The PDK used here is ASAP7 with modified .lib files: the timing, capacitance and power values were changed, while the .lef, .gds and wire RC files are unchanged. All results below are for the modified .lib, and differ from what the original PDK gives.

$ cat src/rtl/cordic_cos_fx.sv
// Iterative CORDIC cosine, signed Q2.22 in/out, start/done with clock enable.
// Define CORDIC_SIN_EN to also register sin(angle) on result_sin.
module cordic_cos_fx #(
   parameter int ITER  = 22,
   parameter int GUARD = 2
) (
   input  logic        clk,
   input  logic        reset_n,
   input  logic        clk_en,
   input  logic        start,
   input  logic [23:0] angle,
   output logic        busy,
   output logic        done,
   output logic [23:0] result
`ifdef CORDIC_SIN_EN
   ,
   output logic [23:0] result_sin
`endif
);

   localparam int W   = 24 + GUARD;
   localparam int IW  = $clog2(ITER);
   localparam int RND = 1 << (GUARD - 1);
   localparam logic [IW-1:0] LAST = IW'(ITER - 1);
   localparam logic signed [23:0] A_MAX = 24'sh400000;
   localparam logic signed [23:0] A_MIN = 24'shC00000;
   localparam logic signed [W-1:0] K_INIT = {24'h26DD3B, {GUARD{1'b0}}};

   typedef enum logic [1:0] {
      S_IDLE = 2'd0,
      S_RUN  = 2'd1,
      S_DONE = 2'd2
   } state_t;

   typedef logic [ITER-1:0][W-1:0] lut_t;

   // atan(2^-n) via its power series at 2^60 scale, then rounded to 22+GUARD bits
   function automatic logic [W-1:0] atan_entry(input int n);
      logic [63:0] acc;
      logic [63:0] t;
      int          e;
      acc = 64'd0;
      if (n == 0) begin
         acc = 64'h0C90FDAA22168C23;
      end else begin
         for (int k = 0; k < 32; k++) begin
            e = n * (2 * k + 1);
            if (e <= 60) begin
               t = (64'd1 << (60 - e)) / 64'(2 * k + 1);
               if (k % 2 == 1) acc = acc - t;
               else            acc = acc + t;
            end
         end
      end
      return W'((acc + (64'd1 << (37 - GUARD))) >> (38 - GUARD));
   endfunction

   function automatic lut_t build_lut();
      lut_t l;
      for (int n = 0; n < ITER; n++) l[n] = atan_entry(n);
      return l;
   endfunction

   localparam lut_t ATAN_LUT = build_lut();

   function automatic logic [23:0] sat_rnd(input logic signed [W-1:0] v);
      logic signed [W:0] s;
      s = ($signed({v[W-1], v}) + (W+1)'(RND)) >>> GUARD;
      if (!s[W] && (|s[W-1:23])) return 24'h7FFFFF;
      if (s[W] && !(&s[W-1:23])) return 24'h800000;
      return s[23:0];
   endfunction

   state_t                r_state;
   state_t                w_state_nxt;
   logic signed [W-1:0]   r_x;
   logic signed [W-1:0]   r_y;
   logic signed [W-1:0]   r_z;
   logic [IW-1:0]         r_i;
   logic                  r_done;
   logic [23:0]           r_result;
   logic signed [23:0]    w_clamp;
   logic signed [W-1:0]   w_xs;
   logic signed [W-1:0]   w_ys;
   logic signed [W-1:0]   w_atan;
   logic                  w_neg;
`ifdef CORDIC_SIN_EN
   logic [23:0]           r_sin;
`endif

   always_ff @(posedge clk or negedge reset_n) begin
      if (!reset_n)    r_state <= S_IDLE;
      else if (clk_en) r_state <= w_state_nxt;
   end

   always_comb begin
      w_state_nxt = r_state;
      unique case (r_state)
         S_IDLE:  if (start) w_state_nxt = S_RUN;
         S_RUN:   if (r_i == LAST) w_state_nxt = S_DONE;
         S_DONE:  w_state_nxt = S_IDLE;
         default: w_state_nxt = S_IDLE;
      endcase
   end

   always_comb begin
      busy = (r_state == S_RUN);
   end

   always_comb begin
      w_clamp = $signed(angle);
      if ($signed(angle) > A_MAX)      w_clamp = A_MAX;
      else if ($signed(angle) < A_MIN) w_clamp = A_MIN;
   end

   assign w_xs   = r_x >>> r_i;
   assign w_ys   = r_y >>> r_i;
   assign w_atan = $signed(ATAN_LUT[r_i]);
   assign w_neg  = r_z[W-1];

   always_ff @(posedge clk or negedge reset_n) begin
      if (!reset_n) begin
         r_x      <= '0;
         r_y      <= '0;
         r_z      <= '0;
         r_i      <= '0;
         r_done   <= 1'b0;
         r_result <= '0;
`ifdef CORDIC_SIN_EN
         r_sin    <= '0;
`endif
      end else if (clk_en) begin
         r_done <= 1'b0;
         unique case (r_state)
            S_IDLE: begin
               if (start) begin
                  r_x <= K_INIT;
                  r_y <= '0;
                  r_z <= {w_clamp, {GUARD{1'b0}}};
                  r_i <= '0;
               end
            end
            S_RUN: begin
               r_x <= w_neg ? r_x + w_ys : r_x - w_ys;
               r_y <= w_neg ? r_y - w_xs : r_y + w_xs;
               r_z <= w_neg ? r_z + w_atan : r_z - w_atan;
               r_i <= r_i + IW'(1);
            end
            S_DONE: begin
               r_result <= sat_rnd(r_x);
               r_done   <= 1'b1;
`ifdef CORDIC_SIN_EN
               r_sin    <= sat_rnd(r_y);
`endif
            end
            default: ;
         endcase
      end
   end

   assign done   = r_done;
   assign result = r_result;
`ifdef CORDIC_SIN_EN
   assign result_sin = r_sin;
`endif

endmodule

$ cat config.mk
export PLATFORM = asap7
export DESIGN_NAME = cordic_cos_fx
export DESIGN_NICKNAME = d
export VERILOG_FILES = /design/src/rtl/cordic_cos_fx.sv
export SDC_FILE = /design/constraint.sdc
export NUM_CORES = 1
export LEC_CHECK = 0
export ABC_CLOCK_PERIOD_IN_PS = 350
export BC_NLDM_LIB_FILES = /design/modified/asap7sc7p5t_AO_RVT_FF_nldm_211120.lib /design/modified/asap7sc7p5t_INVBUF_RVT_FF_nldm_220122.lib /design/modified/asap7sc7p5t_OA_RVT_FF_nldm_211120.lib /design/modified/asap7sc7p5t_SIMPLE_RVT_FF_nldm_211120.lib /design/modified/asap7sc7p5t_SEQ_RVT_FF_nldm_220123.lib
export BUFFER_PORTS_ARGS = -buffer_cell BUFx2_ASAP7_75t_R
export CAP_MARGIN = 10
export CELL_PAD_IN_SITES_DETAIL_PLACEMENT = 1
export CELL_PAD_IN_SITES_GLOBAL_PLACEMENT = 2
export CORE_MARGIN = 2.5
export CORE_UTILIZATION = 38
export CORNER = BC
export DETAILED_ROUTE_END_ITERATION = 8
export GPL_ROUTABILITY_DRIVEN = 0
export PLACE_DENSITY = 0.88
export RECOVER_POWER = 50
export SLEW_MARGIN = 10
export SYNTH_ARGS = -nofsm -noshare
export SYNTH_HDL_FRONTEND = slang
export SYNTH_SLANG_ARGS = --single-unit
$ cat constraint.sdc
# times in ps, capacitances in fF
create_clock -name clk -period 350 [get_ports clk]
set_clock_uncertainty 5 [all_clocks]
set_input_delay 35 -clock clk [delete_from_list [all_inputs] [get_ports clk]]
set_output_delay 35 -clock clk [all_outputs]
set_load 3 [all_outputs]
$ cat asap7_excerpts/config.mk
# From asap7/config.mk (excerpt)
# A value set with ?= is a default, which the design's own settings replace.
export DONT_USE_CELLS          = *x1p*_ASAP7* *xp*_ASAP7*
export DONT_USE_CELLS          += SDF* ICG*
export MIN_ROUTING_LAYER       ?= M2
export MIN_CLK_ROUTING_LAYER   ?= M4
export MAX_ROUTING_LAYER       ?= M7
$ cat asap7_excerpts/tech.lef
# From asap7/lef/asap7_tech_1x_201209.lef (excerpt)
LAYER M1
  TYPE ROUTING ;
  DIRECTION VERTICAL ;
  PITCH 0.036 ;
  WIDTH 0.018 ;
END M1
LAYER M2
  TYPE ROUTING ;
  DIRECTION HORIZONTAL ;
  WIDTH 0.018 ;
  PITCH 0.045 0.036 ;
END M2
LAYER M3
  TYPE ROUTING ;
  DIRECTION VERTICAL ;
  PITCH 0.036 ;
  WIDTH 0.018 ;
END M3
LAYER M4
  TYPE ROUTING ;
  DIRECTION HORIZONTAL ;
  PITCH 0.048 ;
  WIDTH 0.024 ;
END M4
LAYER M5
  TYPE ROUTING ;
  DIRECTION VERTICAL ;
  PITCH 0.048 ;
  WIDTH 0.024 ;
END M5
LAYER M6
  TYPE ROUTING ;
  DIRECTION HORIZONTAL ;
  PITCH 0.064 ;
  WIDTH 0.032 ;
END M6
LAYER M7
  TYPE ROUTING ;
  DIRECTION VERTICAL ;
  PITCH 0.064 ;
  WIDTH 0.032 ;
  TYPE ROUTING ;
  DIRECTION VERTICAL ;
END M7
# From asap7/lef/asap7sc7p5t_28_R_1x_220121a.lef (excerpt)
SITE asap7sc7p5t
  CLASS CORE ;
  SIZE 0.054 BY 0.270 ;
END asap7sc7p5t
$ cat asap7_excerpts/setRC.tcl
# From asap7/setRC.tcl (excerpt)
# kohm/um and fF/um, for estimates until the routed wires are extracted.
set_layer_rc -layer M2 -resistance 4.62311E-02 -capacitance 1.84542E-01
set_layer_rc -layer M3 -resistance 3.63251E-02 -capacitance 1.53955E-01
set_layer_rc -layer M4 -resistance 2.03083E-02 -capacitance 1.89434E-01
set_layer_rc -layer M5 -resistance 1.93005E-02 -capacitance 1.71593E-01
set_layer_rc -layer M6 -resistance 1.18619E-02 -capacitance 1.76146E-01
set_layer_rc -layer M7 -resistance 1.25311E-02 -capacitance 1.47030E-01
set_wire_rc -signal -resistance 3.23151E-02 -capacitance 1.73323E-01
set_wire_rc -clock -resistance 5.13971E-02 -capacitance 1.44549E-01
$ cat asap7_excerpts/modified/cells.lib
/* Modified .lib (not the original ASAP7 values) */
/* Excerpt of the modified library that the flow read. Cells: for some kinds of gate, the type with
   the most instances after synthesis. Some cells of the worst setup path after synthesis are
   included. Some of that path's arcs have their delay table, with only the index points near the
   path's slews and loads. Where several tables fit an arc's edges, the slowest sets its delay;
   tables that set no delay on this path are left out. The other tables are samples, cut to their
   first index points. All files have the units and conditions of the first. Other cells, attributes
   and tables are omitted. */
/* /design/modified/asap7sc7p5t_AO_RVT_FF_nldm_211120.lib (modified) */
library (asap7sc7p5t_AO_RVT_FF_nldm_211120) {
  delay_model : table_lookup;
  capacitive_load_unit (1,ff);
  leakage_power_unit : "1pW";
  time_unit : "1ps";
  voltage_unit : "1V";
  nom_voltage : 0.77;
  lu_table_template (delay_template_7x7_x1) {
    variable_1 : input_net_transition;
    variable_2 : total_output_net_capacitance;
  }
  cell (AO21x1_ASAP7_75t_R) {
    area : 0.08748;
    leakage_power () {
      value : 91.8569;
    }
    pin (Y) {
      direction : output;
      function : "(A1 * A2) + (B)";
    }
    pin (A1) {
      direction : input;
      capacitance : 0.539407;
    }
    pin (A2) {
      direction : input;
      capacitance : 0.551731;
    }
    pin (B) {
      direction : input;
      capacitance : 0.551983;
    }
  }
  cell (AOI221x1_ASAP7_75t_R) {
    area : 0.20412;
    pin (Y) {
      direction : output;
      function : "(!A1 * !B1 * !C) + (!A1 * !B2 * !C) + (!A2 * !B1 * !C) + (!A2 * !B2 * !C)";
      timing () {
        related_pin : "B1";
        timing_sense : negative_unate;
        timing_type : combinational;
        when : "(A1 * !A2 * B2 * !C)";
        cell_fall (delay_template_7x7_x1) {
          index_1 ("10, 20, 40");
          index_2 ("0.72, 1.44");
          values ( \
            "9.03872, 11.4816", \
            "11.2308, 13.7738", \
            "14.355, 17.5275" \
          );
        }
      }
    }
    pin (A1) {
      direction : input;
      capacitance : 0.848827;
    }
    pin (A2) {
      direction : input;
      capacitance : 0.808847;
    }
    pin (B1) {
      direction : input;
      capacitance : 0.85091;
    }
    pin (B2) {
      direction : input;
      capacitance : 0.815362;
    }
    pin (C) {
      direction : input;
      capacitance : 0.829407;
    }
  }
}
/* /design/modified/asap7sc7p5t_INVBUF_RVT_FF_nldm_220122.lib (modified) */
library (asap7sc7p5t_INVBUF_RVT_FF_nldm_211120) {
  lu_table_template (delay_template_7x7_x1) {
    variable_1 : input_net_transition;
    variable_2 : total_output_net_capacitance;
  }
  cell (BUFx2_ASAP7_75t_R) {
    area : 0.0729;
    leakage_power () {
      value : 65.2339;
    }
    pin (Y) {
      direction : output;
      function : "A";
      timing () {
        related_pin : "A";
        timing_sense : positive_unate;
        timing_type : combinational;
        cell_fall (delay_template_7x7_x1) {
          index_1 ("10, 20, 40");
          index_2 ("5.76, 11.52");
          values ( \
            "11.9878, 15.9436", \
            "13.7759, 17.7076", \
            "16.6334, 20.6167" \
          );
        }
      }
    }
    pin (A) {
      direction : input;
      capacitance : 0.565501;
    }
  }
  cell (INVx1_ASAP7_75t_R) {
    area : 0.04374;
    leakage_power () {
      value : 22.8313;
    }
    pin (Y) {
      direction : output;
      function : "!A";
      timing () {
        related_pin : "A";
        timing_sense : negative_unate;
        timing_type : combinational;
        cell_fall (delay_template_7x7_x1) {
          index_1 ("10, 20, 40, 80");
          index_2 ("1.44, 2.88, 5.76");
          values ( \
            "4.04772, 5.79855, 9.16705", \
            "5.1817, 7.32304, 10.8371", \
            "6.63852, 9.53409, 13.8974", \
            "8.42775, 12.2507, 18.1697" \
          );
        }
      }
    }
    pin (A) {
      direction : input;
      capacitance : 0.656367;
    }
  }
}
/* /design/modified/asap7sc7p5t_OA_RVT_FF_nldm_211120.lib (modified) */
library (asap7sc7p5t_OA_RVT_FF_nldm_211120) {
  lu_table_template (delay_template_7x7_x1) {
    variable_1 : input_net_transition;
    variable_2 : total_output_net_capacitance;
  }
  power_lut_template (power_template_7x7_x1) {
    variable_1 : input_transition_time;
    variable_2 : total_output_net_capacitance;
  }
  cell (OA211x2_ASAP7_75t_R) {
    area : 0.11664;
    pin (Y) {
      direction : output;
      function : "(A1 * B * C) + (A2 * B * C)";
      timing () {
        related_pin : "A1";
        timing_sense : positive_unate;
        timing_type : combinational;
        cell_fall (delay_template_7x7_x1) {
          index_1 ("10, 20");
          index_2 ("1.44, 2.88");
          values ( \
            "12.6263, 14.137", \
            "13.7901, 15.2918" \
          );
        }
      }
    }
    pin (A1) {
      direction : input;
      capacitance : 0.470814;
    }
    pin (A2) {
      direction : input;
      capacitance : 0.496265;
    }
    pin (B) {
      direction : input;
      capacitance : 0.380205;
    }
    pin (C) {
      direction : input;
      capacitance : 0.389117;
    }
  }
  cell (OA21x2_ASAP7_75t_R) {
    area : 0.10206;
    leakage_power () {
      value : 118.393;
    }
    pin (Y) {
      direction : output;
      function : "(A1 * B) + (A2 * B)";
      internal_power () {
        related_pin : "B";
        when : "(!A1 * A2)";
        rise_power (power_template_7x7_x1) {
          index_1 ("5, 10, 20");
          index_2 ("1.44, 2.88");
          values ( \
            "0.269742, 0.282225", \
            "0.262412, 0.274067", \
            "0.256504, 0.264844" \
          );
        }
      }
    }
    pin (A1) {
      direction : input;
      capacitance : 0.537971;
    }
    pin (A2) {
      direction : input;
      capacitance : 0.564186;
    }
    pin (B) {
      direction : input;
      capacitance : 0.553599;
    }
  }
}
/* /design/modified/asap7sc7p5t_SIMPLE_RVT_FF_nldm_211120.lib (modified) */
library (asap7sc7p5t_SIMPLE_RVT_FF_nldm_250407) {
  lu_table_template (delay_template_7x7) {
    variable_1 : input_net_transition;
    variable_2 : total_output_net_capacitance;
  }
  power_lut_template (power_template_7x7) {
    variable_1 : input_transition_time;
    variable_2 : total_output_net_capacitance;
  }
  cell (AND2x2_ASAP7_75t_R) {
    area : 0.08748;
    cell_leakage_power : 113.323;
    leakage_power () {
      value : 113.323;
    }
    pin (Y) {
      direction : output;
      function : "(A * B)";
      timing () {
        related_pin : "B";
        timing_sense : positive_unate;
        timing_type : combinational;
        cell_fall (delay_template_7x7) {
          index_1 ("20, 40");
          index_2 ("1.44, 2.88, 5.76");
          values ( \
            "12.2002, 13.6485, 16.145", \
            "15.3267, 16.8666, 19.4261" \
          );
        }
      }
    }
    pin (A) {
      direction : input;
      capacitance : 0.537251;
    }
    pin (B) {
      direction : input;
      capacitance : 0.54816;
    }
  }
  cell (FAx1_ASAP7_75t_R) {
    area : 0.20412;
    pin (CON) {
      direction : output;
      function : "(!A * !B) + (!A * !CI) + (!B * !CI)";
      timing () {
        related_pin : "B";
        timing_sense : negative_unate;
        timing_type : combinational;
        when : "(!A * CI)";
        cell_rise (delay_template_7x7) {
          index_1 ("5, 10");
          index_2 ("0.72, 1.44, 2.88");
          values ( \
            "9.1353, 11.4791, 16.0413", \
            "9.95203, 12.3265, 16.9234" \
          );
        }
      }
    }
    pin (SN) {
      direction : output;
      function : "(A * B * !CI) + (A * !B * CI) + (!A * B * CI) + (!A * !B * !CI)";
    }
    pin (A) {
      direction : input;
      capacitance : 1.94112;
    }
    pin (B) {
      direction : input;
      capacitance : 2.12988;
    }
    pin (CI) {
      direction : input;
      capacitance : 1.56873;
    }
  }
  cell (MAJx2_ASAP7_75t_R) {
    area : 0.13122;
    cell_leakage_power : 121.792;
    leakage_power () {
      value : 121.792;
    }
    pin (Y) {
      direction : output;
      function : "(A * B) + (A * C) + (B * C)";
    }
    pin (A) {
      direction : input;
      capacitance : 0.627085;
    }
    pin (B) {
      direction : input;
      capacitance : 1.18816;
    }
    pin (C) {
      direction : input;
      capacitance : 1.02321;
    }
  }
  cell (NAND2x1_ASAP7_75t_R) {
    area : 0.08748;
    cell_leakage_power : 57.688;
    leakage_power () {
      value : 57.688;
    }
    pin (Y) {
      direction : output;
      function : "(!A) + (!B)";
      timing () {
        related_pin : "B";
        timing_sense : negative_unate;
        timing_type : combinational;
        cell_rise (delay_template_7x7) {
          index_1 ("5, 10");
          index_2 ("0.72, 1.44, 2.88");
          values ( \
            "5.79354, 7.73024, 11.4178", \
            "7.2576, 9.22224, 12.9179" \
          );
        }
      }
    }
    pin (A) {
      direction : input;
      capacitance : 0.873974;
    }
    pin (B) {
      direction : input;
      capacitance : 0.875246;
    }
  }
  cell (NOR2x1_ASAP7_75t_R) {
    area : 0.08748;
    cell_leakage_power : 68.3506;
    leakage_power () {
      value : 68.3506;
    }
    pin (Y) {
      direction : output;
      function : "(!A * !B)";
      timing () {
        related_pin : "A";
        timing_sense : negative_unate;
        timing_type : combinational;
        cell_rise (delay_template_7x7) {
          index_1 ("5, 10");
          index_2 ("0.72, 1.44, 2.88");
          values ( \
            "5.69748, 7.28375, 10.3863", \
            "6.72087, 8.35777, 11.4758" \
          );
        }
      }
    }
    pin (A) {
      direction : input;
      capacitance : 1.28554;
    }
    pin (B) {
      direction : input;
      capacitance : 1.30294;
    }
  }
  cell (OR3x1_ASAP7_75t_R) {
    area : 0.08748;
    cell_leakage_power : 50.9647;
    leakage_power () {
      value : 50.9647;
    }
    pin (Y) {
      direction : output;
      function : "(A) + (B) + (C)";
    }
    pin (A) {
      direction : input;
      capacitance : 0.666769;
    }
    pin (B) {
      direction : input;
      capacitance : 0.625451;
    }
    pin (C) {
      direction : input;
      capacitance : 0.659193;
    }
  }
  cell (OR5x1_ASAP7_75t_R) {
    area : 0.11664;
    pin (Y) {
      direction : output;
      function : "(A) + (B) + (C) + (D) + (E)";
      timing () {
        related_pin : "B";
        timing_sense : positive_unate;
        timing_type : combinational;
        cell_fall (delay_template_7x7) {
          index_1 ("10, 20");
          index_2 ("1.44, 2.88, 5.76");
          values ( \
            "27.9362, 32.4717, 39.9453", \
            "29.7604, 34.2834, 41.7727" \
          );
        }
      }
    }
    pin (A) {
      direction : input;
      capacitance : 0.578687;
    }
    pin (B) {
      direction : input;
      capacitance : 0.532928;
    }
    pin (C) {
      direction : input;
      capacitance : 0.530883;
    }
    pin (D) {
      direction : input;
      capacitance : 0.531298;
    }
    pin (E) {
      direction : input;
      capacitance : 0.572882;
    }
  }
  cell (TIEHIx1_ASAP7_75t_R) {
    area : 0.04374;
    cell_leakage_power : 0.639986;
    leakage_power () {
      value : 0.639986;
    }
    pin (H) {
      direction : output;
      function : "1";
    }
  }
  cell (XNOR2x2_ASAP7_75t_R) {
    area : 0.16038;
    cell_leakage_power : 171.345;
    leakage_power () {
      value : 171.345;
    }
    pin (Y) {
      direction : output;
      function : "(A * B) + (!A * !B)";
      timing () {
        related_pin : "B";
        timing_sense : positive_unate;
        timing_type : combinational;
        when : "A";
        cell_fall (delay_template_7x7) {
          index_1 ("5, 10");
          index_2 ("1.44, 2.88, 5.76");
          values ( \
            "10.5767, 12.0454, 14.4661", \
            "11.1866, 12.6538, 15.077" \
          );
        }
      }
      internal_power () {
        related_pin : "B";
        rise_power (power_template_7x7) {
          index_1 ("5, 10, 20");
          index_2 ("1.44, 2.88");
          values ( \
            "1.19157, 1.21038", \
            "1.18019, 1.19787", \
            "1.17329, 1.19132" \
          );
        }
      }
    }
    pin (A) {
      direction : input;
      capacitance : 0.952371;
    }
    pin (B) {
      direction : input;
      capacitance : 0.892619;
    }
  }
}
/* /design/modified/asap7sc7p5t_SEQ_RVT_FF_nldm_220123.lib (modified) */
library (asap7sc7p5t_SEQ_RVT_FF_nldm_220123) {
  lu_table_template (delay_template_7x7) {
    variable_1 : input_net_transition;
    variable_2 : total_output_net_capacitance;
  }
  power_lut_template (passive_power_template_7x1) {
    variable_1 : input_transition_time;
  }
  cell (DFFASRHQNx1_ASAP7_75t_R) {
    area : 0.37908;
    leakage_power () {
      value : 163.977;
    }
    pin (QN) {
      direction : output;
      function : "IQN";
      timing () {
        related_pin : "CLK";
        timing_sense : non_unate;
        timing_type : rising_edge;
        cell_fall (delay_template_7x7) {
          index_1 ("5, 10");
          index_2 ("2.88, 5.76, 11.52");
          values ( \
            "31.7945, 38.3451, 48.9095", \
            "32.8403, 39.3889, 49.9529" \
          );
        }
      }
    }
    pin (CLK) {
      direction : input;
      capacitance : 0.548436;
      internal_power () {
        when : "(!D * !RESETN * !SETN * !QN)";
        rise_power (passive_power_template_7x1) {
          index_1 ("5, 10, 20");
          values ( \
            "0.451575, 0.445041, 0.438712" \
          );
        }
      }
    }
    pin (D) {
      direction : input;
      capacitance : 0.679538;
    }
    pin (RESETN) {
      direction : input;
      capacitance : 0.875171;
    }
    pin (SETN) {
      direction : input;
      capacitance : 1.26926;
    }
    ff (IQN,IQNN) {
      clear : "!SETN";
      clocked_on : "CLK";
      next_state : "!D";
      preset : "!RESETN";
    }
  }
}
# results with the modified .lib
Word-level counts from Yosys, hierarchy flattened
Memory sizes are Yosys's and may differ from the RTL's.
Index checks and enable logic that the tools add are counted.
{"block": "totals", "ff_bits": 110, "rom_bits": 832, "input_bits": 28, "out_inout_bits": 26, "memories": 1}
{"block": "classes", "addsub": 8, "magnitude_cmp": 3, "n_eq_ne": 5, "shift": 2, "n_mux": 29, "n_reduce_logical": 11}
{"name": "(name not given)", "words": 32, "word_bits": 26, "rd": 1, "rd_ports_with_merged_regs": 0, "wr": 0, "line_no": "118", "text": "assign w_atan = $signed(ATAN_LUT[r_i]);"}
{"op": "26-bit two-way mux", "n": 7}
{"op": "26-bit one-hot mux with 2 select lines", "n": 3}
{"op": "24-bit two-way mux", "n": 6}
{"op": "26-bit adder", "n": 3}
{"op": "26-bit subtractor", "n": 3}
{"op": "26-bit by 5-bit >>> shifter with 26-bit output", "n": 2}
{"op": "26-bit by 3-bit adder with 27-bit output (second input constant)", "n": 1}
{"op": "24-bit greater-than comparator (second input constant)", "n": 1}
{"op": "24-bit by 23-bit less-than comparator with 1-bit output (second input constant)", "n": 1}
{"op": "5-bit one-hot mux with 2 select lines", "n": 1}
{"op": "1-bit two-way mux", "n": 8}
{"op": "5-bit by 6-bit less-than comparator with 1-bit output (second input constant)", "n": 1}
{"op": "3-bit AND reduction", "n": 2}
{"op": "5-bit by 1-bit adder with 5-bit output (second input constant)", "n": 1}
{"op": "5-bit == test (second input constant)", "n": 1}
{"op": "5-bit two-way mux", "n": 1}
{"op": "2-bit two-way mux", "n": 2}
{"op": "2-bit one-hot mux with 2 select lines", "n": 1}
{"op": "2-bit AND reduction", "n": 2}
{"op": "2-bit by 1-bit == test with 1-bit output (second input constant)", "n": 1}
{"op": "2-bit == test (second input constant)", "n": 1}
{"op": "1-bit logical AND", "n": 2}
{"op": "1-bit logical NOT", "n": 2}
{"op": "2-bit logical NOT", "n": 1}
{"op": "other kinds (4)", "n": 4}

Logic depth before layout (Yosys ltp)
{"block": "logic_depth", "word_depth": 11, "depth_mapped": 26}

Worst setup path after synthesis
No wires, ideal clock.
{"block": "synth_timing", "kind": "register to register", "from": "register r_i[1]", "to": "register r_x[24]", "setup_ps": 10.0, "arrival_ps": 386.1, "t_required_ps": 335.0, "path_slack_ps": -51.2, "path_stages_with_launch": 23, "n_path_buf": 2, "period_less_slack_ps": 401.2, "cell_sequence": "DFFASRHQNx1 -> BUFx2 -> BUFx2 -> OA211x2 -> OR3x1 -> AO32x1 -> OR3x1 -> AND2x2 -> XNOR2x2 -> FAx1 -> INVx1 -> NAND2x1 -> AOI221x1 -> OR5x1 -> AO211x2 -> AO33x2 -> OR5x1 -> AO211x2 -> AO31x2 -> AO21x1 -> NAND3x1 -> AND4x1 -> AO221x1"}
{"block": "synth_via", "elab_chain_len": 4, "elab_cells_between_ends": 5, "cone_classes": "add/sub: 2; shift: 1; mux: 2"}
{"element": "start, declared", "line_no": "79", "text": "logic [IW-1:0] r_i;"}
{"element": "start signal, assigned", "line_no": "147", "text": "r_i <= r_i + IW'(1);"}
{"element": "26-bit by 5-bit >>> shifter with 26-bit output (*)", "line_no": "117", "text": "assign w_ys = r_y >>> r_i;"}
{"element": "26-bit subtractor or 26-bit adder (tied branches)", "line_no": "144", "text": "r_x <= w_neg ? r_x + w_ys : r_x - w_ys;"}
{"element": "26-bit two-way mux (*)", "line_no": "144"}
{"element": "26-bit one-hot mux with 2 select lines (*)", "line_no": "134", "text": "unique case (r_state)"}
{"element": "end signal, assigned", "line_no": "144"}
{"element": "end, declared", "line_no": "76", "text": "logic signed [W-1:0] r_x;"}
Every way passes the cells marked *; elsewhere a longest branch is shown, timed or not.
A chain may end at the register's enable or synchronous reset.

Worst setup path in the final report
{"block": "layout_timing", "from": "register r_i[1]", "to": "register r_x[14]"}
The elaborated chain is that of the path after synthesis.

Cells and area after synthesis, for the excerpt's cell types
{"lib_cell": "BUFx2", "n": 193, "area_um2": 14.070}
{"lib_cell": "OA21x2", "n": 164, "area_um2": 16.738}
{"lib_cell": "AO21x1", "n": 161, "area_um2": 14.084}
{"lib_cell": "INVx1", "n": 148, "area_um2": 6.474}
{"lib_cell": "NAND2x1", "n": 145, "area_um2": 12.685}
{"lib_cell": "AND2x2", "n": 132, "area_um2": 11.547}
{"lib_cell": "OR3x1", "n": 132, "area_um2": 11.547}
{"lib_cell": "XNOR2x2", "n": 131, "area_um2": 21.010}
{"lib_cell": "DFFASRHQNx1", "n": 110, "area_um2": 41.699}
{"lib_cell": "OA211x2", "n": 98, "area_um2": 11.431}
{"lib_cell": "NOR2x1", "n": 68, "area_um2": 5.949}
{"lib_cell": "MAJx2", "n": 39, "area_um2": 5.118}
{"lib_cell": "OR5x1", "n": 20, "area_um2": 2.333}
{"lib_cell": "AOI221x1", "n": 18, "area_um2": 3.674}
{"lib_cell": "FAx1", "n": 6, "area_um2": 1.225}
{"lib_cell": "TIEHIx1", "n": 1, "area_um2": 0.044}
{"lib_cell": "other types (31)", "n": 745, "area_um2": 95.309}
{"lib_cell": "total", "n": 2311, "area_um2": 274.935}

Slew, load and delay along the worst setup path after synthesis
No wires, ideal clock.
{"block": "synth_path_start", "kind": "register to register", "launch_clock_arrival_ps": 0.0}
{"lib_cell": "DFFASRHQNx1", "pins": "CLK->QN", "edge_in_out": "rise->fall", "input_transition_ps": 0.0, "fanout": 4, "load_cap_fF": 2.88, "arc_delay_ps": 30.8}
{"lib_cell": "BUFx2", "pins": "A->Y", "edge_in_out": "fall->fall", "input_transition_ps": 18.3, "fanout": 10, "load_cap_fF": 7.48, "arc_delay_ps": 14.6}
{"lib_cell": "BUFx2", "pins": "A->Y", "edge_in_out": "fall->fall", "input_transition_ps": 12.3, "fanout": 10, "load_cap_fF": 7.31, "arc_delay_ps": 13.5}
{"lib_cell": "OA211x2", "pins": "A1->Y", "edge_in_out": "fall->fall", "input_transition_ps": 12.0, "fanout": 3, "load_cap_fF": 2.84, "arc_delay_ps": 14.3}
{"lib_cell": "OR3x1", "pins": "C->Y", "edge_in_out": "fall->fall", "input_transition_ps": 8.0, "fanout": 3, "load_cap_fF": 1.44, "arc_delay_ps": 20.1}
{"lib_cell": "AO32x1", "pins": "A3->Y", "edge_in_out": "fall->fall", "input_transition_ps": 10.7, "fanout": 3, "load_cap_fF": 2.90, "arc_delay_ps": 23.2}
{"lib_cell": "OR3x1", "pins": "C->Y", "edge_in_out": "fall->fall", "input_transition_ps": 14.7, "fanout": 7, "load_cap_fF": 4.31, "arc_delay_ps": 28.1}
{"lib_cell": "AND2x2", "pins": "B->Y", "edge_in_out": "fall->fall", "input_transition_ps": 22.6, "fanout": 1, "load_cap_fF": 0.81, "arc_delay_ps": 12.0}
{"lib_cell": "XNOR2x2", "pins": "B->Y", "edge_in_out": "fall->fall", "input_transition_ps": 3.9, "fanout": 1, "load_cap_fF": 2.13, "arc_delay_ps": 11.1}
{"lib_cell": "FAx1", "pins": "B->CON", "edge_in_out": "fall->rise", "input_transition_ps": 5.9, "fanout": 2, "load_cap_fF": 2.78, "arc_delay_ps": 15.9}
{"lib_cell": "INVx1", "pins": "A->Y", "edge_in_out": "rise->fall", "input_transition_ps": 29.2, "fanout": 4, "load_cap_fF": 2.54, "arc_delay_ps": 7.8}
{"lib_cell": "NAND2x1", "pins": "B->Y", "edge_in_out": "fall->rise", "input_transition_ps": 9.7, "fanout": 1, "load_cap_fF": 0.84, "arc_delay_ps": 7.5}
{"lib_cell": "AOI221x1", "pins": "B1->Y", "edge_in_out": "rise->fall", "input_transition_ps": 10.2, "fanout": 1, "load_cap_fF": 0.53, "arc_delay_ps": 8.4}
{"lib_cell": "OR5x1", "pins": "B->Y", "edge_in_out": "fall->fall", "input_transition_ps": 16.4, "fanout": 2, "load_cap_fF": 1.81, "arc_delay_ps": 30.3}
{"lib_cell": "AO211x2", "pins": "B->Y", "edge_in_out": "fall->fall", "input_transition_ps": 15.1, "fanout": 1, "load_cap_fF": 0.45, "arc_delay_ps": 13.6}
{"lib_cell": "AO33x2", "pins": "B2->Y", "edge_in_out": "fall->fall", "input_transition_ps": 4.2, "fanout": 3, "load_cap_fF": 2.10, "arc_delay_ps": 23.0}
{"lib_cell": "OR5x1", "pins": "D->Y", "edge_in_out": "fall->fall", "input_transition_ps": 10.1, "fanout": 3, "load_cap_fF": 2.25, "arc_delay_ps": 33.5}
{"lib_cell": "AO211x2", "pins": "A2->Y", "edge_in_out": "fall->fall", "input_transition_ps": 17.1, "fanout": 3, "load_cap_fF": 2.22, "arc_delay_ps": 16.2}
{"lib_cell": "AO31x2", "pins": "A1->Y", "edge_in_out": "fall->fall", "input_transition_ps": 7.6, "fanout": 3, "load_cap_fF": 1.98, "arc_delay_ps": 11.3}
{"lib_cell": "AO21x1", "pins": "A2->Y", "edge_in_out": "fall->fall", "input_transition_ps": 6.4, "fanout": 2, "load_cap_fF": 1.59, "arc_delay_ps": 12.8}
{"lib_cell": "NAND3x1", "pins": "C->Y", "edge_in_out": "fall->rise", "input_transition_ps": 8.8, "fanout": 2, "load_cap_fF": 1.47, "arc_delay_ps": 13.3}
{"lib_cell": "AND4x1", "pins": "D->Y", "edge_in_out": "rise->rise", "input_transition_ps": 17.6, "fanout": 1, "load_cap_fF": 0.46, "arc_delay_ps": 14.2}
{"lib_cell": "AO221x1", "pins": "C->Y", "edge_in_out": "rise->rise", "input_transition_ps": 5.8, "fanout": 1, "load_cap_fF": 0.68, "arc_delay_ps": 10.6}
{"block": "synth_capture", "arrival_ps": 386.1, "t_required_ps": 335.0, "path_slack_ps": -51.2}

# results with the modified .lib
==> summary.txt <==
STA
  – Slew Limit Fails: 0
  – Slew @ Worst Pin: 314 ps
  – RSZ-0062 raised after global routing: true
  – Final min period: 378 ps
  – Max-slew headroom: 1.74%
  – Final hold viol count: 0
  – F_max: 2650 MHz
  – Hold slack: 2.81 ps
  – # setup viols final: 32
  – Setup WS post-layout: -27.6 ps
  – Final Cycle Share: 108%

Drt
  – DRC Markers: 0
  – Drt pass-1 iters: 5
  – DRT antenna net count: 0
  – Detailed-route via count: 26.5k
  – Vias/cell: 8.74
  – Avg WL per Cell: 3.07 um
  – Drt total wl: 9.31 mm
  – 1st-iter DRT viols: 705

Logic synthesis
  – Post-synthesis sequential area ratio: 15.2%
  – Post-synth cell types: 47
  – Synth area leader: DFFASRHQNx1
  – Synth top area share: 15.2%
  – Mapped Area: 275 sq um
  – Post-Syn Instances: 2,311
  – Cells taking the most area after synthesis: DFFASRHQNx1 15%, XNOR2x2 7.6%, OA21x2 6.1%
  – Fraction of registers with async set/reset: 100%
  – Ys flop type: DFFASRHQNx1
  – Seq cells post-synth: 110
  – Mapped Avg Cell Area: 0.119 sq um
  – Most common cell in the netlist: BUFx2
  – Synth top cells by count: 193 x BUFx2, 164 x OA21x2, 161 x AO21x1
  – Synthesis Warnings: 1

Clock tree
  – Num CTS Buffers: 9
  – Root buf cell: BUFx8
  – H-tree depth: 3
  – CTS tree: built
  – Maximum buffer depth of the clock tree: 2
  – Sinks on Clock Net: 110
  – Clock transition at path regs: 15 ps
  – Worst skew pair latency: 30 ps

Layout
  – Antenna cell count: 0
  – Multi-input logic area: 214 sq um
  – Filler cells: 4,792
  – Total area of sequential cells: 41.7 sq um
  – Cell area after layout: 329 sq um
  – Util after Layout: 46.3%
  – Layout cell share with drive strength beyond 1: 48.8%
  – Final #Nets: 2,815
  – Area growth syn-to-layout: 19.7%

Run
  – Total of max-cap violations: 0

Floorplan
  – Row count: 98
  – Die Y: 31.9 um
  – Initial Util: 38.7%
  – Ports: 54
  – Core Area: 710 sq um
  – Die W: 31.9 um
  – Die ar.: 0.00102 sq mm

GRT
  – Largest net degree at the start of global routing: 72
  – Grt ovf: 0
  – Number of global-route vias before repair: 23.6k
  – First-pass GRT wire length: 13.5 mm
  – Gr usage total: 10.5%

Setup path
  – Maximum fanout along the worst path: 5
  – Worst Setup End Kind: flop
  – Crit path launch type: flop
  – CP arrival: 392 ps
  – Critical setup path kind: flop to flop
  – Crit path required time: 364 ps

Place
  – Post-place instance area: 313 sq um
  – Post-DP HPWL: 7.21 mm
  – PortBufs: 53
  – Post-Place Setup Slack: -22.9 ps

Outcome
  – Status: finished with violations
  – Failing checks: negative setup slack

Min path
  – HP Class: input pin to async pin
-- sequential cells by signal, summed over array words and instances, names as in the netlist --
name and flops:
done 1, r_i 5, r_state 2, r_x 26, r_y 26, r_z 26
result 24
-- placed cells by master, fill, tap and decap left out, types with 29 or more instances in the layout --
master       instances
XNOR2x2            131
AND4x1              34
MAJx2               39
OAI21x1             73
OA211x2             98
AOI21x1             42
AND3x1              92
OA31x2              29
AOI22x1             36
BUFx3              441
OR2x2               74
NOR3x1              38
AND2x2             127
TIEHIx1            110
OA21x2             164
BUFx2               56
INVx1              148
DFFASRHQNx1        110
NAND2x1            123
OR3x1              131
AO32x1              40
AO21x1             156
NOR2x1              66
BUFx6f              43
AO221x1             55
OR4x1               53
-- critical path: stages, from the launching register on --
cell and delay (ps):
DFFASRHQNx1 32, BUFx3 12, NAND2x2 7, OA211x2 15, OR3x1 21, AO32x1 20, OR3x2 22, AND2x2 10
XNOR2x2 11, FAx1 11, INVx1 7, NAND2x1 7, AOI221x1 9, OR5x1 27, AO211x2 14, AO33x2 22
OR5x1 23, BUFx3 9, BUFx3 7, BUFx6f 6, BUFx6f 6, AO21x1 12, AO21x1 11, AND2x2 9
XNOR2x2 12, OA211x2 9, AO21x1 8
-- metrics by stage --
step / instances / setup TNS [ps]
2_1_floorplan: 2420 / -556
3_5_place_dp: 2924 / -142
3_3_place_gp: 2923 / -87.7
5_1_grt: 3032 / -655
6_report: 3032 / -316
4_1_cts: 2989 / -135
-- logic make-up after synthesis --
logic type / after synthesis / share of synthesized area [%]
flops: 110 / 15.2
other cells: 1 / 0.0159
simple gates: 826 / 28.5
buf+inv: 347 / 7.76
compound gates: 827 / 37.2
xor+xnor: 155 / 9.04
fa+ha+maj: 45 / 2.31
-- layout make-up --
class	count	area share [%]
Multi-Input combinational cell	1853	65.1
Timing Repair Buffer	549	15.5
Sequential cell	110	12.7
Tap cell	246	2.18
Inverter	148	1.97
Tie cell	110	1.46
Clock buffer	10	0.612
Clock inverter	6	0.518
-- worst paths after layout --
path	startpoint	endpoint	slack (ps)	depth (start not counted)
min	reset_n	r_y[24]	3	2
max in group asynchronous	reset_n	r_x[4]	213	3
max reg2reg	r_i[1]	r_x[14]	-28	26
min in group clk	angle[1]	r_z[3]	12	2
max	r_i[1]	r_x[14]	-28	26
min reg2reg	result[23]	result[23]	19	1
-- layer usage --
layer	wire length, um	up-vias	GRT usage [%]
M5	263	6	2.12
M3	4660	2002	22.0
M2	3280	14900	23.8
M1	-	9359	-
M4	1100	201	2.50
M6	10	0	0.0299
M7	0	-	0
-- repair_timing --
action,CTS,global route
setup endpoints to repair,22,51
cloned,4,2
setup buffers,44,43
pin swaps,62,89
endpoints found under the hold margin,4,0
resized for setup,41,50
hold buffers,1,0
Power is left out: the tool's default activity adds up to more than one toggle a clock period on the data nets, which glitch-free logic cannot reach.
